This run uses the ASAP7 PDK with modified .lib files. The gates' delay, capacitance and power values were changed, so the results differ from those of the original ASAP7. The other PDK files (.lef, .gds, wire RC) are unchanged.

<file path="src/rtl/rsp_framer_if.sv">
// ============================================================================
// rsp_framer_if : response stream in / framed byte stream out for rsp_framer
// Rev 1.0
// ============================================================================
`default_nettype none

interface rsp_framer_if;
   logic [31:0] param_data;
   logic        param_write;
   logic        cmd_done;
   logic [7:0]  out_data;
   logic        out_valid;
   logic        out_ready;
   logic        busy;
   logic        overflow;

   modport master (
      output param_data, param_write, cmd_done, out_ready,
      input  out_data, out_valid, busy, overflow
   );

   modport slave (
      input  param_data, param_write, cmd_done, out_ready,
      output out_data, out_valid, busy, overflow
   );
endinterface

`default_nettype wire

</file>
<file path="src/rtl/rsp_framer.sv">
// ============================================================================
// rsp_framer : buffers parameter words and a response code, then emits one
//              framed response [n][rsp][params LE][xor] as a byte stream
// Rev 1.0
// ============================================================================
`default_nettype none

module rsp_framer #(
   parameter int MAX_PARAMS = 4,
   parameter int RSP_BITS   = 8
) (
   input  logic         clk,
   input  logic         rst_n,
   rsp_framer_if.slave  bus
);

   localparam logic [2:0] ST_COLLECT    = 3'd0;
   localparam logic [2:0] ST_SEND_LEN   = 3'd1;
   localparam logic [2:0] ST_SEND_RSP   = 3'd2;
   localparam logic [2:0] ST_SEND_PARAM = 3'd3;
   localparam logic [2:0] ST_SEND_SUM   = 3'd4;

   localparam logic [3:0] C_MAX_N = 4'(MAX_PARAMS);

   logic [2:0]  r_state, w_state_next;
   logic [3:0]  r_n, w_n_next;
   logic [31:0] r_buf [MAX_PARAMS];
   logic [7:0]  r_rsp, w_rsp_next;
   logic [7:0]  r_sum, w_sum_next;
   logic [7:0]  r_out_data, w_out_data_next;
   logic        r_out_valid, w_out_valid_next;
   logic        r_busy, w_busy_next;
   logic        r_overflow, w_overflow_next;
   logic [3:0]  r_word_idx, w_word_idx_next;
   logic [1:0]  r_byte_idx, w_byte_idx_next;

   logic        w_fire;
   logic        w_full;
   logic        w_store;
   logic        w_last_byte;
   logic [3:0]  w_n_after;
   logic [3:0]  w_rd_idx;
   logic [1:0]  w_rd_byte;
   logic [31:0] w_rd_word;
   logic [7:0]  w_rd_data;

   assign w_fire      = r_out_valid & bus.out_ready;
   assign w_full      = (r_n == C_MAX_N);
   assign w_store     = (r_state == ST_COLLECT) & bus.param_write & ~w_full;
   assign w_n_after   = w_store ? r_n + 4'd1 : r_n;
   assign w_last_byte = (r_byte_idx == 2'd3) && (r_word_idx == r_n - 4'd1);

   assign bus.out_data  = r_out_data;
   assign bus.out_valid = r_out_valid;
   assign bus.busy      = r_busy;
   assign bus.overflow  = r_overflow;

   // Parameter byte that follows the one currently on the bus
   always_comb begin
      w_rd_idx  = 4'd0;
      w_rd_byte = 2'd0;
      if (r_state == ST_SEND_PARAM) begin
         if (r_byte_idx == 2'd3) begin
            w_rd_idx = r_word_idx + 4'd1;
         end else begin
            w_rd_idx  = r_word_idx;
            w_rd_byte = r_byte_idx + 2'd1;
         end
      end
      w_rd_word = 32'd0;
      for (int i = 0; i < MAX_PARAMS; i++) begin
         if (w_rd_idx == 4'(i)) begin
            w_rd_word = r_buf[i];
         end
      end
      case (w_rd_byte)
         2'd0:    w_rd_data = w_rd_word[7:0];
         2'd1:    w_rd_data = w_rd_word[15:8];
         2'd2:    w_rd_data = w_rd_word[23:16];
         default: w_rd_data = w_rd_word[31:24];
      endcase
   end

   always_ff @(posedge clk) begin
      if (w_store) begin
         for (int i = 0; i < MAX_PARAMS; i++) begin
            if (r_n == 4'(i)) begin
               r_buf[i] <= bus.param_data;
            end
         end
      end
   end

   always_ff @(posedge clk or negedge rst_n) begin
      if (!rst_n) begin
         r_state <= ST_COLLECT;
      end else begin
         r_state <= w_state_next;
      end
   end

   always_comb begin
      w_state_next = r_state;
      case (r_state)
         ST_COLLECT:    if (bus.cmd_done) w_state_next = ST_SEND_LEN;
         ST_SEND_LEN:   if (w_fire) w_state_next = ST_SEND_RSP;
         ST_SEND_RSP:   if (w_fire) w_state_next = (r_n == 4'd0) ? ST_SEND_SUM : ST_SEND_PARAM;
         ST_SEND_PARAM: if (w_fire && w_last_byte) w_state_next = ST_SEND_SUM;
         ST_SEND_SUM:   if (w_fire) w_state_next = ST_COLLECT;
         default:       w_state_next = ST_COLLECT;
      endcase
   end

   // Next values for the registered outputs and datapath; r_sum holds the XOR
   // of bytes already accepted, so the checksum is r_sum ^ the byte in flight.
   always_comb begin
      w_n_next         = r_n;
      w_rsp_next       = r_rsp;
      w_sum_next       = r_sum;
      w_out_data_next  = r_out_data;
      w_out_valid_next = r_out_valid;
      w_busy_next      = r_busy;
      w_overflow_next  = r_overflow;
      w_word_idx_next  = r_word_idx;
      w_byte_idx_next  = r_byte_idx;
      case (r_state)
         ST_COLLECT: begin
            if (w_store) begin
               w_n_next    = r_n + 4'd1;
               w_busy_next = 1'b1;
            end
            if (bus.param_write && w_full) begin
               w_overflow_next = 1'b1;
            end
            if (bus.cmd_done) begin
               w_rsp_next       = 8'(bus.param_data[RSP_BITS-1:0]);
               w_busy_next      = 1'b1;
               w_out_valid_next = 1'b1;
               w_out_data_next  = {4'b0, w_n_after};
               w_sum_next       = 8'd0;
            end
         end
         ST_SEND_LEN: begin
            if (w_fire) begin
               w_sum_next      = r_sum ^ r_out_data;
               w_out_data_next = r_rsp;
            end
         end
         ST_SEND_RSP: begin
            if (w_fire) begin
               w_sum_next      = r_sum ^ r_out_data;
               w_word_idx_next = 4'd0;
               w_byte_idx_next = 2'd0;
               w_out_data_next = (r_n == 4'd0) ? (r_sum ^ r_out_data) : w_rd_data;
            end
         end
         ST_SEND_PARAM: begin
            if (w_fire) begin
               w_sum_next = r_sum ^ r_out_data;
               if (w_last_byte) begin
                  w_out_data_next = r_sum ^ r_out_data;
               end else begin
                  w_out_data_next = w_rd_data;
                  w_word_idx_next = w_rd_idx;
                  w_byte_idx_next = w_rd_byte;
               end
            end
         end
         ST_SEND_SUM: begin
            if (w_fire) begin
               w_out_valid_next = 1'b0;
               w_out_data_next  = 8'd0;
               w_busy_next      = 1'b0;
               w_n_next         = 4'd0;
            end
         end
         default: ;
      endcase
      if (r_state != ST_COLLECT && (bus.param_write || bus.cmd_done)) begin
         w_overflow_next = 1'b1;
      end
   end

   always_ff @(posedge clk or negedge rst_n) begin
      if (!rst_n) begin
         r_n         <= 4'd0;
         r_rsp       <= 8'd0;
         r_sum       <= 8'd0;
         r_out_data  <= 8'd0;
         r_out_valid <= 1'b0;
         r_busy      <= 1'b0;
         r_overflow  <= 1'b0;
         r_word_idx  <= 4'd0;
         r_byte_idx  <= 2'd0;
      end else begin
         r_n         <= w_n_next;
         r_rsp       <= w_rsp_next;
         r_sum       <= w_sum_next;
         r_out_data  <= w_out_data_next;
         r_out_valid <= w_out_valid_next;
         r_busy      <= w_busy_next;
         r_overflow  <= w_overflow_next;
         r_word_idx  <= w_word_idx_next;
         r_byte_idx  <= w_byte_idx_next;
      end
   end

endmodule

`default_nettype wire

</file>
<file path="src/flat_wrapper.sv">
// flat-port wrapper written by rule: the top's interface ports become plain ports
module rsp_framer_flat 
#(
   parameter int MAX_PARAMS = 4,
   parameter int RSP_BITS   = 8
)
  (clk, rst_n, bus_param_data, bus_param_write, bus_cmd_done, bus_out_ready, bus_out_data, bus_out_valid, bus_busy, bus_overflow);
  rsp_framer_if bus_i ();
  input  logic clk;
  input  logic rst_n;
  input wire logic [$bits(bus_i.param_data)-1:0] bus_param_data;
  input wire logic [$bits(bus_i.param_write)-1:0] bus_param_write;
  input wire logic [$bits(bus_i.cmd_done)-1:0] bus_cmd_done;
  input wire logic [$bits(bus_i.out_ready)-1:0] bus_out_ready;
  output wire logic [$bits(bus_i.out_data)-1:0] bus_out_data;
  output wire logic [$bits(bus_i.out_valid)-1:0] bus_out_valid;
  output wire logic [$bits(bus_i.busy)-1:0] bus_busy;
  output wire logic [$bits(bus_i.overflow)-1:0] bus_overflow;
  assign bus_i.param_data = bus_param_data;
  assign bus_i.param_write = bus_param_write;
  assign bus_i.cmd_done = bus_cmd_done;
  assign bus_i.out_ready = bus_out_ready;
  assign bus_out_data = bus_i.out_data;
  assign bus_out_valid = bus_i.out_valid;
  assign bus_busy = bus_i.busy;
  assign bus_overflow = bus_i.overflow;
  rsp_framer #(.MAX_PARAMS(MAX_PARAMS), .RSP_BITS(RSP_BITS)) u_core (.clk(clk), .rst_n(rst_n), .bus(bus_i));
endmodule
</file>
<file path="config.mk">
export PLATFORM = asap7
export DESIGN_NAME = rsp_framer_flat
export DESIGN_NICKNAME = d
export VERILOG_FILES = /design/src/rtl/rsp_framer_if.sv /design/src/rtl/rsp_framer.sv /design/src/flat_wrapper.sv
export SDC_FILE = /design/constraint.sdc
export NUM_CORES = 1
export LEC_CHECK = 0
export BUFFER_PORTS_ARGS = -buffer_cell BUFx2_ASAP7_75t_R
export CORE_ASPECT_RATIO = 0.75
export CORE_MARGIN = 1
export CORE_UTILIZATION = 60
export CORNER = TC
export DETAILED_ROUTE_END_ITERATION = 7
export GPL_TIMING_DRIVEN = 0
export PLACE_DENSITY_LB_ADDON = 0.3
export SLEW_MARGIN = 30
export SYNTH_ARGS = -nofsm -noshare
export SYNTH_HDL_FRONTEND = slang
export SYNTH_SLANG_ARGS = --single-unit
export TC_NLDM_LIB_FILES = /design/modified/asap7sc7p5t_AO_RVT_TT_nldm_211120.lib /design/modified/asap7sc7p5t_INVBUF_RVT_TT_nldm_220122.lib /design/modified/asap7sc7p5t_OA_RVT_TT_nldm_211120.lib /design/modified/asap7sc7p5t_SIMPLE_RVT_TT_nldm_211120.lib /design/modified/asap7sc7p5t_SEQ_RVT_TT_nldm_220123.lib
export TNS_END_PERCENT = 100
</file>
<file path="constraint.sdc">
# times in ps, capacitances in fF
create_clock -name clk -period 706 [get_ports clk]
set_input_delay 105.9 -clock clk [delete_from_list [all_inputs] [get_ports clk]]
set_output_delay 105.9 -clock clk [all_outputs]
set_load 2 [all_outputs]
</file>
<file path="asap7_excerpts/config.mk">
# Excerpt of asap7/config.mk
# A value set with ?= is a default, which the design's own settings replace.
export DONT_USE_CELLS          = *x1p*_ASAP7* *xp*_ASAP7*
export DONT_USE_CELLS          += SDF* ICG*
export IO_PLACER_H             ?= M4
export IO_PLACER_V             ?= M5
export PLACE_DENSITY ?= 0.60
export MIN_ROUTING_LAYER       ?= M2
export MIN_CLK_ROUTING_LAYER   ?= M4
export MAX_ROUTING_LAYER       ?= M7
</file>
<file path="asap7_excerpts/tech.lef">
# Excerpt of asap7/lef/asap7_tech_1x_201209.lef
LAYER M1
  TYPE ROUTING ;
  DIRECTION VERTICAL ;
  PITCH 0.036 ;
  WIDTH 0.018 ;
END M1
LAYER M2
  TYPE ROUTING ;
  DIRECTION HORIZONTAL ;
  WIDTH 0.018 ;
  PITCH 0.045 0.036 ;
END M2
LAYER M3
  TYPE ROUTING ;
  DIRECTION VERTICAL ;
  PITCH 0.036 ;
  WIDTH 0.018 ;
END M3
LAYER M4
  TYPE ROUTING ;
  DIRECTION HORIZONTAL ;
  PITCH 0.048 ;
  WIDTH 0.024 ;
END M4
LAYER M5
  TYPE ROUTING ;
  DIRECTION VERTICAL ;
  PITCH 0.048 ;
  WIDTH 0.024 ;
END M5
LAYER M6
  TYPE ROUTING ;
  DIRECTION HORIZONTAL ;
  PITCH 0.064 ;
  WIDTH 0.032 ;
END M6
LAYER M7
  TYPE ROUTING ;
  DIRECTION VERTICAL ;
  PITCH 0.064 ;
  WIDTH 0.032 ;
  TYPE ROUTING ;
  DIRECTION VERTICAL ;
END M7
# Excerpt of asap7/lef/asap7sc7p5t_28_R_1x_220121a.lef
SITE asap7sc7p5t
  CLASS CORE ;
  SIZE 0.054 BY 0.270 ;
END asap7sc7p5t
</file>
<file path="asap7_excerpts/setRC.tcl">
# Excerpt of asap7/setRC.tcl
# kohm/um and fF/um, for estimates until the routed wires are extracted.
set_layer_rc -layer M2 -resistance 4.62311E-02 -capacitance 1.84542E-01
set_layer_rc -layer M3 -resistance 3.63251E-02 -capacitance 1.53955E-01
set_layer_rc -layer M4 -resistance 2.03083E-02 -capacitance 1.89434E-01
set_layer_rc -layer M5 -resistance 1.93005E-02 -capacitance 1.71593E-01
set_layer_rc -layer M6 -resistance 1.18619E-02 -capacitance 1.76146E-01
set_layer_rc -layer M7 -resistance 1.25311E-02 -capacitance 1.47030E-01
set_wire_rc -signal -resistance 3.23151E-02 -capacitance 1.73323E-01
set_wire_rc -clock -resistance 5.13971E-02 -capacitance 1.44549E-01
</file>
<file path="asap7_excerpts/modified/cells.lib">
/* modified .lib: these are not the original PDK's values */
/* Excerpt of the modified library that the flow read. It holds, for a selection of cell families,
   the type with the most total area after synthesis of the first run. Some cells of the worst setup
   path after layout of the first run are included. Delay tables are given for some arcs of that
   path, cut to the rows and columns near its slews and loads. Where several tables fit an arc's
   edges, the slowest sets its delay; tables that set no delay on this path are left out. The other
   tables are samples, cut to their first index points. Units and nominal conditions, the same in
   each file, are given once. Other cells, attributes and tables are omitted. */
/* /design/modified/asap7sc7p5t_AO_RVT_TT_nldm_211120.lib (modified) */
library (asap7sc7p5t_AO_RVT_TT_nldm_211120) {
  delay_model : table_lookup;
  capacitive_load_unit (1,ff);
  leakage_power_unit : "1pW";
  time_unit : "1ps";
  voltage_unit : "1V";
  input_threshold_pct_fall : 50;
  input_threshold_pct_rise : 50;
  nom_voltage : 0.7;
  output_threshold_pct_fall : 50;
  output_threshold_pct_rise : 50;
  slew_lower_threshold_pct_fall : 10;
  slew_lower_threshold_pct_rise : 10;
  slew_upper_threshold_pct_fall : 90;
  slew_upper_threshold_pct_rise : 90;
  lu_table_template (delay_template_7x7_x1) {
    variable_1 : input_net_transition;
    variable_2 : total_output_net_capacitance;
  }
  power_lut_template (power_template_7x7_x1) {
    variable_1 : input_transition_time;
    variable_2 : total_output_net_capacitance;
  }
  cell (AO21x1_ASAP7_75t_R) {
    area : 0.08748;
    leakage_power () {
      value : 203.839;
    }
    pin (Y) {
      direction : output;
      function : "(A1 * A2) + (B)";
      timing () {
        related_pin : "A1";
        timing_sense : positive_unate;
        timing_type : combinational;
        cell_rise (delay_template_7x7_x1) {
          index_1 ("5, 10");
          index_2 ("0.72, 1.44, 2.88");
          values ( \
            "9.76053, 11.6763, 15.1574", \
            "10.4091, 12.3239, 15.8018" \
          );
        }
      }
      internal_power () {
        related_pin : "B";
        when : "(!A1 * !A2)";
        rise_power (power_template_7x7_x1) {
          index_1 ("5, 10");
          index_2 ("0.72, 1.44");
          values ( \
            "0.0879326, 0.0914596", \
            "0.0843134, 0.0876412" \
          );
        }
      }
    }
    pin (A1) {
      direction : input;
      capacitance : 0.483742;
    }
    pin (A2) {
      direction : input;
      capacitance : 0.495917;
    }
    pin (B) {
      direction : input;
      capacitance : 0.496541;
    }
  }
}
/* /design/modified/asap7sc7p5t_INVBUF_RVT_TT_nldm_220122.lib (modified) */
library (asap7sc7p5t_INVBUF_RVT_TT_nldm_211120) {
  lu_table_template (delay_template_7x7_x1) {
    variable_1 : input_net_transition;
    variable_2 : total_output_net_capacitance;
  }
  cell (BUFx2_ASAP7_75t_R) {
    area : 0.0729;
    leakage_power () {
      value : 188.268;
    }
    pin (Y) {
      direction : output;
      function : "A";
    }
    pin (A) {
      direction : input;
      capacitance : 0.470166;
    }
  }
  cell (BUFx6f_ASAP7_75t_R) {
    area : 0.1458;
    pin (Y) {
      direction : output;
      function : "A";
      timing () {
        related_pin : "A";
        timing_sense : positive_unate;
        timing_type : combinational;
        cell_fall (delay_template_7x7_x1) {
          index_1 ("10, 20, 40");
          index_2 ("5.76, 11.52");
          values ( \
            "14.7528, 17.5407", \
            "17.3744, 20.1626", \
            "21.9057, 24.7907" \
          );
        }
      }
    }
    pin (A) {
      direction : input;
      capacitance : 1.05853;
    }
  }
  cell (INVx1_ASAP7_75t_R) {
    area : 0.04374;
    leakage_power () {
      value : 52.182;
    }
    pin (Y) {
      direction : output;
      function : "!A";
      timing () {
        related_pin : "A";
        timing_sense : negative_unate;
        timing_type : combinational;
        cell_rise (delay_template_7x7_x1) {
          index_1 ("40, 80");
          index_2 ("2.88, 5.76");
          values ( \
            "26.8243, 37.9638", \
            "36.8037, 51.6036" \
          );
        }
      }
    }
    pin (A) {
      direction : input;
      capacitance : 0.657124;
    }
  }
}
/* /design/modified/asap7sc7p5t_OA_RVT_TT_nldm_211120.lib (modified) */
library (asap7sc7p5t_OA_RVT_TT_nldm_211120) {
  lu_table_template (delay_template_7x7_x1) {
    variable_1 : input_net_transition;
    variable_2 : total_output_net_capacitance;
  }
  cell (OA211x2_ASAP7_75t_R) {
    area : 0.11664;
    pin (Y) {
      direction : output;
      function : "(A1 * B * C) + (A2 * B * C)";
      timing () {
        related_pin : "C";
        timing_sense : positive_unate;
        timing_type : combinational;
        when : "(A1 * A2 * B)";
        cell_fall (delay_template_7x7_x1) {
          index_1 ("5, 10");
          index_2 ("1.44, 2.88, 5.76");
          values ( \
            "20.3532, 22.5834, 26.1336", \
            "21.2563, 23.4995, 27.0416" \
          );
        }
      }
    }
    pin (A1) {
      direction : input;
      capacitance : 0.483211;
    }
    pin (A2) {
      direction : input;
      capacitance : 0.511739;
    }
    pin (B) {
      direction : input;
      capacitance : 0.389874;
    }
    pin (C) {
      direction : input;
      capacitance : 0.400409;
    }
  }
  cell (OA21x2_ASAP7_75t_R) {
    area : 0.10206;
    leakage_power () {
      value : 193.826;
    }
    pin (Y) {
      direction : output;
      function : "(A1 * B) + (A2 * B)";
    }
    pin (A1) {
      direction : input;
      capacitance : 0.549137;
    }
    pin (A2) {
      direction : input;
      capacitance : 0.579042;
    }
    pin (B) {
      direction : input;
      capacitance : 0.566927;
    }
  }
}
/* /design/modified/asap7sc7p5t_SIMPLE_RVT_TT_nldm_211120.lib (modified) */
library (asap7sc7p5t_SIMPLE_RVT_TT_nldm_211120) {
  lu_table_template (delay_template_7x7_x1) {
    variable_1 : input_net_transition;
    variable_2 : total_output_net_capacitance;
  }
  power_lut_template (power_template_7x7_x1) {
    variable_1 : input_transition_time;
    variable_2 : total_output_net_capacitance;
  }
  cell (AND3x1_ASAP7_75t_R) {
    area : 0.08748;
    leakage_power () {
      value : 146.102;
    }
    pin (Y) {
      direction : output;
      function : "(A * B * C)";
    }
    pin (A) {
      direction : input;
      capacitance : 0.424624;
    }
    pin (B) {
      direction : input;
      capacitance : 0.398171;
    }
    pin (C) {
      direction : input;
      capacitance : 0.397649;
    }
  }
  cell (AND4x2_ASAP7_75t_R) {
    area : 0.11664;
    pin (Y) {
      direction : output;
      function : "(A * B * C * D)";
      timing () {
        related_pin : "C";
        timing_sense : positive_unate;
        timing_type : combinational;
        cell_rise (delay_template_7x7_x1) {
          index_1 ("20, 40, 80, 160");
          index_2 ("1.44, 2.88, 5.76");
          values ( \
            "30.6306, 34.4212, 40.5772", \
            "33.4447, 37.228, 43.335", \
            "38.1014, 41.9964, 48.2999", \
            "45.5433, 49.6087, 56.0144" \
          );
        }
      }
    }
    pin (A) {
      direction : input;
      capacitance : 0.427753;
    }
    pin (B) {
      direction : input;
      capacitance : 0.396832;
    }
    pin (C) {
      direction : input;
      capacitance : 0.395052;
    }
    pin (D) {
      direction : input;
      capacitance : 0.407388;
    }
  }
  cell (NAND2x1_ASAP7_75t_R) {
    area : 0.08748;
    leakage_power () {
      value : 137.766;
    }
    pin (Y) {
      direction : output;
      function : "(!A) + (!B)";
      timing () {
        related_pin : "A";
        timing_sense : negative_unate;
        timing_type : combinational;
        cell_rise (delay_template_7x7_x1) {
          index_1 ("5, 10");
          index_2 ("0.72, 1.44, 2.88");
          values ( \
            "7.05643, 9.07208, 13.0035", \
            "8.2229, 10.3047, 14.223" \
          );
        }
      }
    }
    pin (A) {
      direction : input;
      capacitance : 0.940674;
    }
    pin (B) {
      direction : input;
      capacitance : 0.940814;
    }
  }
  cell (NOR2x1_ASAP7_75t_R) {
    area : 0.08748;
    leakage_power () {
      value : 110.785;
    }
    pin (Y) {
      direction : output;
      function : "(!A * !B)";
      internal_power () {
        related_pin : "B";
        rise_power (power_template_7x7_x1) {
          index_1 ("5, 10");
          index_2 ("0.72, 1.44, 2.88");
          values ( \
            "0.116321, 0.118601, 0.120239", \
            "0.112633, 0.116141, 0.117114" \
          );
        }
      }
    }
    pin (A) {
      direction : input;
      capacitance : 0.771047;
    }
    pin (B) {
      direction : input;
      capacitance : 0.783229;
    }
  }
  cell (NOR3x2_ASAP7_75t_R) {
    area : 0.2916;
    pin (Y) {
      direction : output;
      function : "(!A * !B * !C)";
      timing () {
        related_pin : "B";
        timing_sense : negative_unate;
        timing_type : combinational;
        cell_fall (delay_template_7x7_x1) {
          index_1 ("20, 40");
          index_2 ("5.76, 11.52");
          values ( \
            "21.535, 30.4418", \
            "27.9606, 37.1814" \
          );
        }
      }
    }
    pin (A) {
      direction : input;
      capacitance : 2.05039;
    }
    pin (B) {
      direction : input;
      capacitance : 2.00519;
    }
    pin (C) {
      direction : input;
      capacitance : 1.84976;
    }
  }
  cell (OR2x2_ASAP7_75t_R) {
    area : 0.08748;
    leakage_power () {
      value : 208.759;
    }
    pin (Y) {
      direction : output;
      function : "(A) + (B)";
    }
    pin (A) {
      direction : input;
      capacitance : 0.481381;
    }
    pin (B) {
      direction : input;
      capacitance : 0.494726;
    }
  }
  cell (OR3x1_ASAP7_75t_R) {
    area : 0.08748;
    pin (Y) {
      direction : output;
      function : "(A) + (B) + (C)";
      timing () {
        related_pin : "B";
        timing_sense : positive_unate;
        timing_type : combinational;
        cell_fall (delay_template_7x7_x1) {
          index_1 ("5, 10, 20");
          index_2 ("0.72, 1.44, 2.88");
          values ( \
            "16.4581, 18.6175, 22.1682", \
            "17.1424, 19.2937, 22.8564", \
            "18.5797, 20.7319, 24.2926" \
          );
        }
      }
    }
    pin (A) {
      direction : input;
      capacitance : 0.561934;
    }
    pin (B) {
      direction : input;
      capacitance : 0.525409;
    }
    pin (C) {
      direction : input;
      capacitance : 0.525681;
    }
  }
  cell (TIEHIx1_ASAP7_75t_R) {
    area : 0.04374;
    leakage_power () {
      value : 0.754076;
    }
    pin (H) {
      direction : output;
      function : "1";
    }
  }
  cell (XNOR2x2_ASAP7_75t_R) {
    area : 0.16038;
    leakage_power () {
      value : 281.479;
    }
    pin (Y) {
      direction : output;
      function : "(A * B) + (!A * !B)";
      timing () {
        related_pin : "A";
        timing_sense : positive_unate;
        timing_type : combinational;
        when : "B";
        cell_rise (delay_template_7x7_x1) {
          index_1 ("5, 10, 20");
          index_2 ("1.44, 2.88");
          values ( \
            "19.6628, 22.9812", \
            "20.6995, 24.0175", \
            "22.7182, 26.0251" \
          );
        }
      }
    }
    pin (A) {
      direction : input;
      capacitance : 0.778124;
    }
    pin (B) {
      direction : input;
      capacitance : 0.752278;
    }
  }
}
/* /design/modified/asap7sc7p5t_SEQ_RVT_TT_nldm_220123.lib (modified) */
library (asap7sc7p5t_SEQ_RVT_TT_nldm_220123) {
  lu_table_template (delay_template_7x7) {
    variable_1 : input_net_transition;
    variable_2 : total_output_net_capacitance;
  }
  power_lut_template (passive_power_template_7x1) {
    variable_1 : input_transition_time;
  }
  cell (DFFASRHQNx1_ASAP7_75t_R) {
    area : 0.37908;
    pin (QN) {
      direction : output;
      function : "IQN";
      timing () {
        related_pin : "CLK";
        timing_sense : non_unate;
        timing_type : rising_edge;
        cell_fall (delay_template_7x7) {
          index_1 ("5, 10, 20, 40");
          index_2 ("5.76, 11.52");
          values ( \
            "75.8066, 96.1244", \
            "77.432, 97.7544", \
            "80.5934, 100.917", \
            "85.9248, 106.263" \
          );
        }
      }
    }
    pin (CLK) {
      direction : input;
      capacitance : 0.444383;
    }
    pin (D) {
      direction : input;
      capacitance : 0.539212;
    }
    pin (RESETN) {
      direction : input;
      capacitance : 0.710198;
    }
    pin (SETN) {
      direction : input;
      capacitance : 1.03627;
    }
    ff (IQN,IQNN) {
      clear : "!SETN";
      clocked_on : "CLK";
      next_state : "!D";
      preset : "!RESETN";
    }
  }
  cell (DFFHQNx1_ASAP7_75t_R) {
    area : 0.2916;
    leakage_power () {
      value : 404.337;
    }
    pin (QN) {
      direction : output;
      function : "IQN";
    }
    pin (CLK) {
      direction : input;
      capacitance : 0.455747;
      internal_power () {
        when : "(!D * !QN)";
        fall_power (passive_power_template_7x1) {
          index_1 ("5, 10");
          values ( \
            "0.395948, 0.393579" \
          );
        }
      }
    }
    pin (D) {
      direction : input;
      capacitance : 0.536469;
    }
    ff (IQN,IQNN) {
      clocked_on : "CLK";
      next_state : "!D";
    }
  }
}
</file>
Results with the modified .lib:
# Cells and area after synthesis of the first run, for the excerpt's cell types
[synth_cells_by_type]
columns = ["cell", "count", "total_area_um2"]
rows = [
  ["DFFHQNx1", 128, 37.325],
  ["AO21x1", 183, 16.009],
  ["DFFASRHQNx1", 40, 15.163],
  ["NOR2x1", 152, 13.297],
  ["OA21x2", 47, 4.797],
  ["BUFx2", 42, 3.062],
  ["AND3x1", 31, 2.712],
  ["INVx1", 55, 2.406],
  ["XNOR2x2", 13, 2.085],
  ["NAND2x1", 22, 1.925],
  ["OA211x2", 15, 1.750],
  ["OR2x2", 16, 1.400],
  ["OR3x1", 13, 1.137],
  ["BUFx6f", 5, 0.729],
  ["NOR3x2", 1, 0.292],
  ["AND4x2", 2, 0.233],
  ["TIEHIx1", 1, 0.044],
  ["types not in the excerpt (31)", 152, 18.764],
  ["all cells", 918, 123.128],
]

# Cell delays on the worst setup path of the routed design of the first run
# Extracted parasitics: loads include the wires, and delays are computed at the effective capacitance, not at the whole load.
[layout_launch]
path_kind = "reg2reg"
launch_clock_arrival_ps = 58.8
[layout_arcs]
columns = ["cell", "arc", "edge_in_out", "input_wire_delay_ps", "input_slew_ps", "fanout", "load_fF", "arc_delay_ps"]
rows = [
  ["DFFASRHQNx1", "CLK->QN", "rise->fall", 0.0, 11.9, 6, 5.86, 77.3],
  ["INVx1", "A->Y", "fall->rise", 2.3, 56.5, 5, 3.40, 33.1],
  ["AND4x2", "C->Y", "rise->rise", 0.2, 40.9, 4, 3.87, 39.3],
  ["NOR3x2", "B->Y", "rise->fall", 0.4, 22.8, 7, 8.08, 25.3],
  ["BUFx6f", "A->Y", "fall->fall", 2.0, 37.5, 10, 10.06, 23.0],
  ["OA211x2", "A2->Y", "fall->fall", 0.9, 13.8, 1, 0.46, 17.2],
  ["OA211x2", "C->Y", "fall->fall", 0.0, 6.8, 1, 2.29, 21.8],
  ["OR3x1", "B->Y", "fall->fall", 0.7, 10.7, 1, 1.17, 18.5],
  ["OAI22x1", "A1->Y", "fall->rise", 0.1, 9.0, 1, 0.58, 5.9],
]
[layout_path_end]
arrival_ps = 326.9
t_required_ps = 746.3
slack_ps = 419.4

Results with the modified .lib:
==> metrics, run 1 <==
run status complete, no violations; Clk network pwr share 0.531; hold bufs inserted after CTS 0; r2r worst-path depth 8; Startpoint Class flop; Area growth, synth to finish 10.7%; TritonCTS Buffers 17; drt first pass iters 6; Switch Pwr 0.000123 W; diode count 0; first-pass GRT wire length 4.43 mm; I/O Buffers 47; Worst Clk Skew 8.02 ps; min Tclk post-route 287 ps; Least-Margin Pin Slew 137 ps; Antenna Nets Post-Route 0; Synth Register Bits 168; Slew Viols, Final 0; core area 200 um^2; layout net count 1060; Seq/Total Area, Yosys 0.426; RSZ-0062 raised after global routing no; H-tree levels 4; Die Span Y 14.4 um; DP HPWL 2.12 mm; Synth Instances 918; crit-path max FO 10; postcts setup bufs 0; sw frac 0.297; average wire per standard cell 2.61 um; critical path class reg2reg; HP Class reg2reg; Reg2Reg Setup Slack 419 ps; ys flop type DFFHQNx1; Die ar. 267 um^2; commonest non-fill, non-tap cell in the layout AO21x1; reg-to-reg startpoint u_core.r_word_idx[1]$_DFFE_PN0P_; worst skew pair latency 63 ps; reg2reg end u_core.bus.out_data[3]$_DFFE_PN0P_; Hold Vio Cnt, Final 0; number of global-route vias before repair 8051; Max rail drop VDD 2.43 mV; Overflow after GRT 0; crit end category flop; CTS resizes 0; Critical Path RT 746 ps; drt initial violations 275; largest net degree at the start of global routing 41; Ys Warns 1; Root Driver BUFx4; WHS Endpoint u_core.bus.overflow$_DFFE_PN0P_; Vias 9261; Flop pwr share 0.447; Max-Cap Viols 0; CP Data Arrival Time 327 ps; final setup TNS 0 ps; Combinational Power Share 0.022; io pins 48; Die Width 18.5 um; leak pwr 204 nW; Hold Worst Slack 55.6 ps; fill cell count 1086; Power Density 3030 nW/um^2; synth unique cells 48; relative slew slack 0.573; Bufs on Longest Clock Path 2; worst hold path startpoint u_core.bus.overflow$_DFFE_PN0P_; hold-critical path depth 2; FP Rows 45; # DRC 0; most frequent cells in the layout 183 x AO21x1, 152 x NOR2x1, 128 x DFFHQNx1; Post-Route WL 2.93 mm; GPL Wtd Cong 0.635; placed cell count 1094; Synth async-reset ratio 0.238; Mapped Avg Cell Area 0.134 um^2; # clock sinks 168; Post-Syn Area 123 um^2; final worst-path cycle share 0.406; vias per cell 8.22; final std cells w/o fill 1126; Total Routing Usage GR 0.133; share of post-route cells with drive strength above 1 0.275; CTS tree done; Internal Power 0.000291 W; Clock transition at path regs 15 ps; Setup violations, final 0; effective utilization at floorplan 0.615; Max Fclk 3490 MHz
## power groups by stage
stage          Combinational [W]  Clock, W  Sequential (W)
4_1_cts               0.00000907  0.000219        0.000185
3_5_place_dp          0.00000903         0        0.000190
3_3_place_gp          0.00000900         0        0.000190
6_report              0.00000917  0.000220        0.000185
2_1_floorplan         0.00000178         0        0.000190
5_1_grt               0.00000983  0.000227        0.000185
## synth_stat cells (2+ instances only)
master | instances | area share
AO21x1 | 183 | 0.13
NOR2x1 | 152 | 0.11
DFFHQNx1 | 128 | 0.30
INVx1 | 55 | 0.020
OA21x2 | 47 | 0.039
BUFx2 | 42 | 0.025
DFFASRHQNx1 | 40 | 0.12
AND3x1 | 31 | 0.022
NAND2x1 | 22 | 0.016
AND2x2 | 21 | 0.015
OAI21x1 | 21 | 0.020
OR2x2 | 16 | 0.011
OA211x2 | 15 | 0.014
BUFx3 | 13 | 0.0092
OR3x1 | 13 | 0.0092
XNOR2x2 | 13 | 0.017
OR4x1 | 10 | 0.0083
AOI21x1 | 9 | 0.0085
AND4x1 | 8 | 0.0066
AO32x1 | 8 | 0.0076
OA222x2 | 7 | 0.0099
OAI22x1 | 7 | 0.0083
AOI211x1 | 5 | 0.0071
BUFx6f | 5 | 0.0059
AO221x1 | 4 | 0.0047
OA22x2 | 4 | 0.0047
AND5x1 | 3 | 0.0028
AOI22x1 | 3 | 0.0036
OR2x4 | 3 | 0.0028
OR4x2 | 3 | 0.0028
XOR2x2 | 3 | 0.0039
AND4x2 | 2 | 0.0019
AOI221x1 | 2 | 0.0033
NAND3x1 | 2 | 0.0026
OA221x2 | 2 | 0.0038
OA31x2 | 2 | 0.0036
OA33x2 | 2 | 0.0024
OR5x1 | 2 | 0.0019
## per-stage QoR
step | power [W] | util | area, um^2 | setup WS, ps
after CTS | 0.000413 | 0.681 | 136 | 427
after detailed placement | 0.000199 | 0.654 | 131 | 431
after global routing | 0.000422 | 0.681 | 136 | 417
final | 0.000414 | 0.681 | 136 | 419
after global placement | 0.000199 | 0.654 | 131 | 431
after floorplan | 0.000191 | - | 125 | 455
## worst max path at each step
stage	startpoint	endpoint	slack (ps)	depth (start not counted)
2_1_floorplan	u_core.r_byte_idx[0]$_DFFE_PN0P_	u_core.bus.out_data[3]$_DFFE_PN0P_	455	9
3_3_place_gp	u_core.r_byte_idx[1]$_DFFE_PN0P_	u_core.bus.out_data[2]$_DFFE_PN0P_	431	9
3_5_place_dp	u_core.r_byte_idx[0]$_DFFE_PN0P_	u_core.bus.out_data[3]$_DFFE_PN0P_	431	9
4_1_cts	u_core.r_byte_idx[0]$_DFFE_PN0P_	u_core.bus.out_data[3]$_DFFE_PN0P_	427	9
5_1_grt	u_core.r_state[1]$_DFFE_PN0P_	u_core.bus.out_data[3]$_DFFE_PN0P_	417	7
6_report	u_core.r_word_idx[1]$_DFFE_PN0P_	u_core.bus.out_data[3]$_DFFE_PN0P_	419	8
## sequential cells by signal, summed over array words and instances (netlist names)
| name | count |
|---|---|
| u_core.r_word_idx | 4 |
| u_core.r_state | 3 |
| u_core.r_buf | 128 |
| u_core.r_rsp | 8 |
| u_core.r_n | 4 |
| u_core.r_byte_idx | 2 |
| u_core.r_sum | 8 |
| u_core.bus.busy | 1 |
| u_core.bus.overflow | 1 |
| u_core.bus.out_data | 8 |
| u_core.bus.out_valid | 1 |
## cells by family (layout without fill, tap and decap cells)
| group | Yosys count | in the layout | share of synthesized area |
|---|---|---|---|
| other | 1 | 40 | 0.000355 |
| xor gates and xnor gates | 17 | 17 | 0.0223 |
| DFF | 168 | 168 | 0.426 |
| buffers and inverters | 117 | 196 | 0.0610 |
| and+or+nand+nor | 292 | 292 | 0.217 |
| AOI/OAI and AO/OA | 323 | 323 | 0.274 |
## routing by layer
layer / wire (um) / part of all wire / vias up / GRT usage
M1: - / - / 3347 / -
M2: 1060 / 0.36 / 4948 / 0.346
M3: 1280 / 0.44 / 870 / 0.238
M4: 517 / 0.18 / 86 / 0.0450
M5: 61 / 0.021 / 8 / 0.0248
M6: 6 / 0.0020 / 2 / 0
M7: 3 / 0.0010 / - / 0
## critical path: stages (launching register included)
cell	delay (ps)
DFFASRHQNx1	77
INVx1	33
AND4x2	39
NOR3x2	25
BUFx6f	23
OA211x2	17
OA211x2	22
OR3x1	19
OAI22x1	6
## area by class of cell
cell class              instances  area [um^2]  area share
multi-input cells             632         63.1       0.463
flip-flops and latches        168         52.5       0.385
plain buffers                  61         5.04      0.0370
clock buffers                  20         3.75      0.0275
repair buffers                 47         3.43      0.0251
well taps                      90         2.62      0.0193
inverters                      56         2.46      0.0181
tie cells                      40         1.75      0.0128
clock inverters                12         1.65      0.0121
Power figures use the tool's default switching activity.
==> run 2, diff against run 1 <==
--- a/config.mk
+++ b/config.mk
@@ -5,6 +5,7 @@
 export SDC_FILE = /design/constraint.sdc
 export NUM_CORES = 1
 export LEC_CHECK = 0
+export ABC_AREA = 1
 export BUFFER_PORTS_ARGS = -buffer_cell BUFx2_ASAP7_75t_R
 export CORE_ASPECT_RATIO = 0.75
 export CORE_MARGIN = 1
==> constraint.sdc (replaced) <==
# times in ps, capacitances in fF
create_clock -name clk -period 271 [get_ports clk]
set_input_delay 40.65 -clock clk [delete_from_list [all_inputs] [get_ports clk]]
set_output_delay 40.65 -clock clk [all_outputs]
set_load 2 [all_outputs]
Results with the modified .lib:
==> run 2 against run 1 <==
Effect of this change: total power grew to 2.7 times the previous value; via count is 6.3% lower; clock skew is 3.9 ps lower; critical endpoint is now u_core.bus.out_data[4]$_DFFE_PN0P_; largest cell class unchanged; highest routed layer is now M5.
==> metrics, run 2 <==
commonest non-fill, non-tap cell in the layout DFFHQNx1 (was AO21x1); WHS Endpoint u_core.r_buf[0][15]$_DFFE_PP_ (was u_core.bus.overflow$_DFFE_PN0P_); leak pwr 190 nW (was 204 nW); Hold Worst Slack 5.87 ps (was 55.6 ps); RSZ-0062 raised after global routing no (unchanged); number of global-route vias before repair 7616 (was 8051); Post-Syn Area 125 um^2 (was 123 um^2); CP peak stage delay 61 ps (was 77 ps); Critical Path RT 314 ps (was 746 ps); Final Cell Area 141 um^2 (was 136 um^2); hold-critical path depth 3 (was 2); DR WL M3 1.15 mm (was 1.28 mm); reg2reg end u_core.bus.out_data[4]$_DFFE_PN0P_ (was u_core.bus.out_data[3]$_DFFE_PN0P_); layout net count 1059 (was 1060); Clk network pwr share 0.485 (was 0.531); final setup TNS 0 ps (unchanged); sw frac 0.312 (was 0.297); GPL Wtd Cong 0.587 (was 0.635); TritonCTS Buffers 17 (unchanged); Die Width 18.7 um (was 18.5 um); M2 wire length 1.05 mm (was 1.06 mm); critical path class reg2reg (unchanged); Least-Margin Pin Slew 143 ps (was 137 ps); Reg2Reg Setup Slack 11 ps (was 419 ps); Worst Clk Skew 4.15 ps (was 8.02 ps); worst skew pair latency 59 ps (was 63 ps); H-tree levels 4 (unchanged); DP HPWL 1.84 mm (was 2.12 mm); Bufs on Longest Clock Path 2 (unchanged); final worst-path cycle share 0.960 (was 0.406); Vias 8677 (was 9261); Die Span Y 14.5 um (was 14.4 um); CTS tree done (unchanged); relative slew slack 0.553 (was 0.573); FP Rows 46 (was 45); Synth Register Bits 168 (unchanged); Startpoint Class flop (unchanged); most frequent cells in the layout 128 x DFFHQNx1, 122 x NOR2x1, 114 x AO21x1 (was 183 x AO21x1, 152 x NOR2x1, 128 x DFFHQNx1); Max rail drop VDD 6.12 mV (was 2.43 mV); first-pass GRT wire length 4.04 mm (was 4.43 mm); Seq/Total Area, Yosys 0.419 (was 0.426); drt first pass iters 4 (was 6); io pins 48 (unchanged); critical path, cell by cell BUFx3 -> INVx2 -> AO21x2 -> AOI21x1 -> INVx1 -> NAND2x2 -> NOR2x1 -> AOI221x1 -> AOI21x1 -> OAI21x1 -> AOI21x1 (was INVx1 -> AND4x2 -> NOR3x2 -> BUFx6f -> OA211x2 -> OA211x2 -> OR3x1 -> OAI22x1); synth top area cells DFFHQNx1 30%, DFFASRHQNx1 12%, NOR2x1 8.5%, AO21x1 8.0%, OAI21x1 4.7% (was DFFHQNx1 30%, AO21x1 13%, DFFASRHQNx1 12%, NOR2x1 11%, OA21x2 3.9%); Internal Power 0.000777 W (was 0.000291 W); Die ar. 271 um^2 (was 267 um^2); diode count 0 (unchanged); Ys Warns 1 (unchanged); max FFs per register 128 (unchanged); Yosys top cell by area DFFHQNx1 (unchanged); CP Data Arrival Time 303 ps (was 327 ps); synth unique cells 39 (was 48); # DRC 0 (unchanged); Hold Vio Cnt, Final 0 (unchanged); share of post-route cells with drive strength above 1 0.265 (was 0.275); largest net degree at the start of global routing 41 (unchanged); vias per cell 7.70 (was 8.22); # clock sinks 168 (unchanged); most instantiated library cell after synthesis DFFHQNx1 (was AO21x1); run status complete, no violations (unchanged); Clock transition at path regs 12 ps (was 15 ps); I/O Buffers 47 (unchanged); register with the most flip-flops u_core.r_buf (unchanged); Antenna Nets Post-Route 0 (unchanged); Area after DPL 133 um^2 (was 131 um^2); Final Util 0.682 (was 0.681); average wire per standard cell 2.29 um (was 2.61 um); Slew Viols, Final 0 (unchanged); Post-Route WL 2.58 mm (was 2.93 mm); critical path's most frequent cell AOI21x1 (was OA211x2); Max Fclk 3840 MHz (was 3490 MHz); drt initial violations 277 (was 275); Synth async-reset ratio 0.238 (unchanged); Area growth, synth to finish 12.5% (was 10.7%); crit end category flop (unchanged); fill cell count 1059 (was 1086); Setup violations, final 0 (unchanged); Synth Instances 876 (was 918); core area 207 um^2 (was 200 um^2); min Tclk post-route 260 ps (was 287 ps); final std cells w/o fill 1127 (was 1126); reg-to-reg startpoint u_core.r_byte_idx[1]$_DFFE_PN0P_ (was u_core.r_word_idx[1]$_DFFE_PN0P_); Power Density 8020 nW/um^2 (was 3030 nW/um^2); ys flop type DFFHQNx1 (unchanged); r2r worst-path depth 11 (was 8); top cells by count, synth 128 x DFFHQNx1, 122 x NOR2x1, 114 x AO21x1, 65 x INVx1, 60 x NAND2x1 (was 183 x AO21x1, 152 x NOR2x1, 128 x DFFHQNx1, 55 x INVx1, 47 x OA21x2); effective utilization at floorplan 0.607 (was 0.615); Combinational Power Share 0.099 (was 0.022); Synth top area share 0.298 (was 0.303); Top Metal Used M5 (was M7); Total Routing Usage GR 0.120 (was 0.133); CP max stage cell DFFASRHQNx1 (unchanged); Mapped Avg Cell Area 0.143 um^2 (was 0.134 um^2); crit-path max FO 7 (was 10); wire length on M4 330 um (was 517 um); Max-Cap Viols 0 (unchanged); Switch Pwr 0.000353 W (was 0.000123 W); Overflow after GRT 0 (unchanged); Flop pwr share 0.417 (was 0.447); HP Class in2reg (was reg2reg); Root Driver BUFx4 (unchanged); worst hold path startpoint bus_param_data[15] (was u_core.bus.overflow$_DFFE_PN0P_); placed cell count 1054 (was 1094)
-- run 2: critical path, delay by kind of cell (launching register included) --
| family | cells | cell delay, ps |
|---|---|---|
| buffers and inverters | 3 | 53 |
| and+or+nand+nor | 2 | 52 |
| AOI/OAI and AO/OA | 6 | 69 |
| DFF | 1 | 61 |
-- run 2: power by group through the flow --
| stage | logic (W) | registers [W] | clock network (W) |
|---|---|---|---|
| 2_1_floorplan | 0.0000720 | 0.000482 | 0 |
| 3_3_place_gp | 0.000103 | 0.000482 | 0 |
| 3_5_place_dp | 0.000103 | 0.000482 | 0 |
| 4_1_cts | 0.000111 | 0.000471 | 0.000548 |
| 5_1_grt | 0.000118 | 0.000470 | 0.000573 |
| 6_report | 0.000112 | 0.000471 | 0.000548 |
-- run 2: final cells by class --
| cell class | instances | area (um^2) | share of cell area |
|---|---|---|---|
| Clock inverter | 10 | 0.816 | 0.00579 |
| Inverter | 76 | 3.62 | 0.0256 |
| Tie cell | 40 | 1.75 | 0.0124 |
| Timing Repair Buffer | 88 | 6.53 | 0.0463 |
| Tap cell | 92 | 2.68 | 0.0190 |
| Sequential cell | 168 | 52.5 | 0.372 |
| Multi-Input combinational cell | 579 | 63.5 | 0.451 |
| Buffer | 52 | 5.67 | 0.0402 |
| Clock buffer | 22 | 3.91 | 0.0277 |
-- run 2: cell families after synthesis --
logic type | Yosys count | synth area share
xor gates and xnor gates | 13 | 0.0169
and+or+nand+nor | 244 | 0.198
buffers and inverters | 128 | 0.0741
other | 1 | 0.000349
DFF | 168 | 0.419
AOI/OAI and AO/OA | 322 | 0.292
-- run 2: layer usage --
metal  vias up  track usage
M4          51       0.0340
M7           -            0
M1        3210            -
M6           0            0
M2        4830        0.323
M3         586        0.208
M5           0       0.0246
-- run 2: worst max path at each step --
stage | from | to | cells past startpoint
floorplan | u_core.r_state[0]$_DFFE_PN0P_ | u_core.bus.out_data[1]$_DFFE_PN0P_ | 12
global placement | u_core.r_byte_idx[1]$_DFFE_PN0P_ | u_core.bus.out_data[4]$_DFFE_PN0P_ | 10
detailed placement | u_core.r_state[0]$_DFFE_PN0P_ | u_core.bus.out_data[4]$_DFFE_PN0P_ | 11
CTS | u_core.r_state[1]$_DFFE_PN0P_ | u_core.bus.out_data[4]$_DFFE_PN0P_ | 11
global route | u_core.r_byte_idx[1]$_DFFE_PN0P_ | u_core.bus.out_data[4]$_DFFE_PN0P_ | 11
finish | u_core.r_byte_idx[1]$_DFFE_PN0P_ | u_core.bus.out_data[4]$_DFFE_PN0P_ | 11
-- run 2: what timing repair did --
item,CTS,global route
gates resized for setup,0,0
setup buffers,3,5
hold buffers,33,0
setup endpoints to repair,1,8
hold endpoints to repair,138,0
-- run 2: metrics by stage --
step                setup WS (ps)  power (W)
floorplan                    34.0   0.000554
global placement             2.71   0.000585
detailed placement           2.72   0.000585
CTS                          1.66    0.00113
global route               0.0543    0.00116
finish                       10.8    0.00113
==> run 3, diff against run 2 <==
--- a/config.mk
+++ b/config.mk
@@ -11,6 +11,7 @@
 export CORE_MARGIN = 1
 export CORE_UTILIZATION = 60
 export CORNER = TC
+export CTS_BUF_LIST = BUFx8_ASAP7_75t_R
 export DETAILED_ROUTE_END_ITERATION = 7
 export GPL_TIMING_DRIVEN = 0
 export PLACE_DENSITY_LB_ADDON = 0.3
Results with the modified .lib:
==> run 3 against run 2 <==
Effect of this change: total power fell by 4.6%; non-clock buffer count fell by 33; final cell count fell by 2.9%; global-route usage fell by 0.14 points; worst hold slack barely moved; setup slack improved by 2.5 ps; via count fell by 2.3%; clock skew fell by 0.52 ps; clock-buffer cell count fell by 2; cell area fell by 1.9%; largest cell class unchanged; highest routed layer unchanged.
==> metrics, run 3 (synthesized netlist as in run 2, its figures left out) <==
run status complete, no violations (unchanged); Slew Viols, Final 0 (unchanged); average wire per standard cell 2.34 um (was 2.29 um); max FFs per register 128 (unchanged); Worst Clk Skew 3.62 ps (was 4.15 ps); io pins 48 (unchanged); diode count 0 (unchanged); CTS tree done (unchanged); vias per cell 7.75 (was 7.70); WP buf/inv 3 (unchanged); CP Data Arrival Time 287 ps (was 303 ps); reg-to-reg startpoint u_core.r_byte_idx[0]$_DFFE_PN0P_ (was u_core.r_byte_idx[1]$_DFFE_PN0P_); Die ar. 271 um^2 (unchanged); Power Density 7800 nW/um^2 (was 8020 nW/um^2); Total Routing Usage GR 0.118 (was 0.120); Hold Worst Slack 5.91 ps (was 5.87 ps); drt first pass iters 4 (unchanged); Area growth, synth to finish 10.3% (was 12.5%); crit path launch u_core.r_byte_idx[0]$_DFFE_PN0P_ (was u_core.r_byte_idx[1]$_DFFE_PN0P_); most frequent cells in the layout 128 x DFFHQNx1, 122 x NOR2x1, 114 x AO21x1 (unchanged); I/O Buffers 47 (unchanged); Post-Route WL 2.56 mm (was 2.58 mm); GPL Wtd Cong 0.587 (unchanged); Bufs on Longest Clock Path 2 (unchanged); FP Rows 46 (unchanged); DR WL M3 1.11 mm (was 1.15 mm); Reg2Reg Setup Slack 13 ps (was 11 ps); first-pass GRT wire length 3.98 mm (was 4.04 mm); Startpoint Class flop (unchanged); final setup TNS 0 ps (unchanged); min Tclk post-route 258 ps (was 260 ps); RSZ-0062 raised after global routing no (unchanged); number of global-route vias before repair 7475 (was 7616); Critical Path RT 301 ps (was 314 ps); H-tree levels 4 (unchanged); Root Driver BUFx8 (was BUFx4); critical path's most frequent cell AOI21x1 (unchanged); # DRC 0 (unchanged); PnR Total Power 0.00108 W (was 0.00113 W); hold-critical path depth 2 (was 3); commonest non-fill, non-tap cell in the layout DFFHQNx1 (unchanged); Setup violations, final 0 (unchanged); CP peak stage delay 61 ps (about the same); Vias 8479 (was 8677); Max Fclk 3880 MHz (was 3840 MHz); # clock sinks 168 (unchanged); Hold Vio Cnt, Final 0 (unchanged); CP max stage cell DFFASRHQNx1 (unchanged); wire length on M4 332 um (was 330 um); Least-Margin Pin Slew 147 ps (was 143 ps); worst skew pair latency 46 ps (was 59 ps); relative slew slack 0.542 (was 0.553); Max-Cap Viols 0 (unchanged); HP Class in2reg (unchanged); M2 wire length 1.06 mm (was 1.05 mm); hold bufs inserted after CTS 0 (was 33); Antenna Nets Post-Route 0 (unchanged); TritonCTS Buffers 17 (unchanged); largest net degree at the start of global routing 41 (unchanged); effective utilization at floorplan 0.607 (unchanged); critical path, cell by cell BUFx12f -> INVx2 -> AO21x2 -> AOI21x1 -> INVx1 -> NAND2x2 -> NOR2x1 -> AOI221x1 -> AOI21x1 -> OAI21x1 -> AOI21x1 (was BUFx3 -> INVx2 -> AO21x2 -> AOI21x1 -> INVx1 -> NAND2x2 -> NOR2x1 -> AOI221x1 -> AOI21x1 -> OAI21x1 -> AOI21x1); register with the most flip-flops u_core.r_buf (unchanged); layout net count 1026 (was 1059); core area 207 um^2 (unchanged); critical path class reg2reg (unchanged); leak pwr 186 nW (was 190 nW); Clock transition at path regs 15 ps (was 12 ps); Die Span Y 14.5 um (unchanged); share of post-route cells with drive strength above 1 0.239 (was 0.265); final worst-path cycle share 0.951 (was 0.960); worst hold path startpoint bus_param_data[20] (was bus_param_data[15]); CP top delay family compound AO/OA/AOI/OAI gates (unchanged); reg2reg end u_core.bus.out_data[4]$_DFFE_PN0P_ (unchanged); WHS Endpoint u_core.r_buf[2][20]$_DFFE_PP_ (was u_core.r_buf[0][15]$_DFFE_PP_); Overflow after GRT 0 (unchanged); DP HPWL 1.84 mm (unchanged); crit-path max FO 9 (was 7); crit end category flop (unchanged); drt initial violations 259 (was 277); Max rail drop VDD 6.84 mV (was 6.12 mV); Die Width 18.7 um (unchanged); r2r worst-path depth 11 (unchanged)
-- run 3: cell count changes in the layout (fill, tap and decap cells not counted) --
cell    change
BUFx2      -34
BUFx8      +20
BUFx10     -16
BUFx4f      -3
INVx1       +2
BUFx4       -1
BUFx5       -1
-- run 3: timing repair --
| action | in CTS | in global routing |
|---|---|---|
| setup buffers | 3 | 5 |
| resized for setup | 0 | 0 |
| setup endpoints to repair | 2 | 8 |
| gates cloned | 0 | 0 |
| pin swaps | 0 | 0 |
-- run 3: where the power goes --
| part | total (W) | internal (W) | switching, W | leakage (nW) |
|---|---|---|---|---|
| registers | 0.000470 | 0.000469 | 0.00000104 | 59.3 |
| clock network | 0.000504 | 0.000237 | 0.000267 | 7.58 |
| logic | 0.000104 | 0.0000312 | 0.0000731 | 119 |
| total | 0.00108 | 0.000737 | 0.000342 | 186 |
-- run 3: area by class of cell --
class	instances	area, um^2
clock buffers	20	3.50
flip-flops and latches	168	52.5
clock inverters	12	0.904
well taps	92	2.68
repair buffers	55	4.13
multi-input cells	579	63.5
inverters	76	3.62
plain buffers	52	5.67
fillers	1072	68.3
tie cells	40	1.75
-- run 3: worst reg2reg max path: stages, from the launching register on --
cell and delay (ps):
DFFASRHQNx1 61, BUFx12f 19, INVx2 13, AO21x2 16
AOI21x1 11, INVx1 21, NAND2x2 17, NOR2x1 38
AOI221x1 16, AOI21x1 12, OAI21x1 10, AOI21x1 7
-- run 3: worst max path at each step --
| stage | depth (start not counted) | to |
|---|---|---|
| after floorplan | 12 | u_core.bus.out_data[1]$_DFFE_PN0P_ |
| after global placement | 10 | u_core.bus.out_data[4]$_DFFE_PN0P_ |
| after detailed placement | 11 | u_core.bus.out_data[4]$_DFFE_PN0P_ |
| after CTS | 11 | u_core.bus.out_data[4]$_DFFE_PN0P_ |
| after global routing | 11 | u_core.bus.out_data[4]$_DFFE_PN0P_ |
| final | 11 | u_core.bus.out_data[4]$_DFFE_PN0P_ |
-- run 3: layer usage --
| metal | global-route usage | up-vias | part of all wire |
|---|---|---|---|
| M1 | - | 3144 | - |
| M2 | 0.324 | 4722 | 0.41 |
| M3 | 0.203 | 557 | 0.43 |
| M4 | 0.0309 | 56 | 0.13 |
| M5 | 0.0251 | 0 | 0.021 |
| M6 | 0 | 0 | 0 |
| M7 | 0 | - | 0 |
-- run 3: per-stage QoR --
stage | std cells | setup WS (ps) | instance area (um^2) | utilization
after floorplan | 915 | 34.0 | 127 | -
after global placement | 1054 | 2.71 | 133 | 0.645
after detailed placement | 1054 | 2.72 | 133 | 0.645
after CTS | 1089 | 1.29 | 138 | 0.667
after global routing | 1094 | 1.78 | 138 | 0.669
final | 1094 | 13.3 | 138 | 0.669
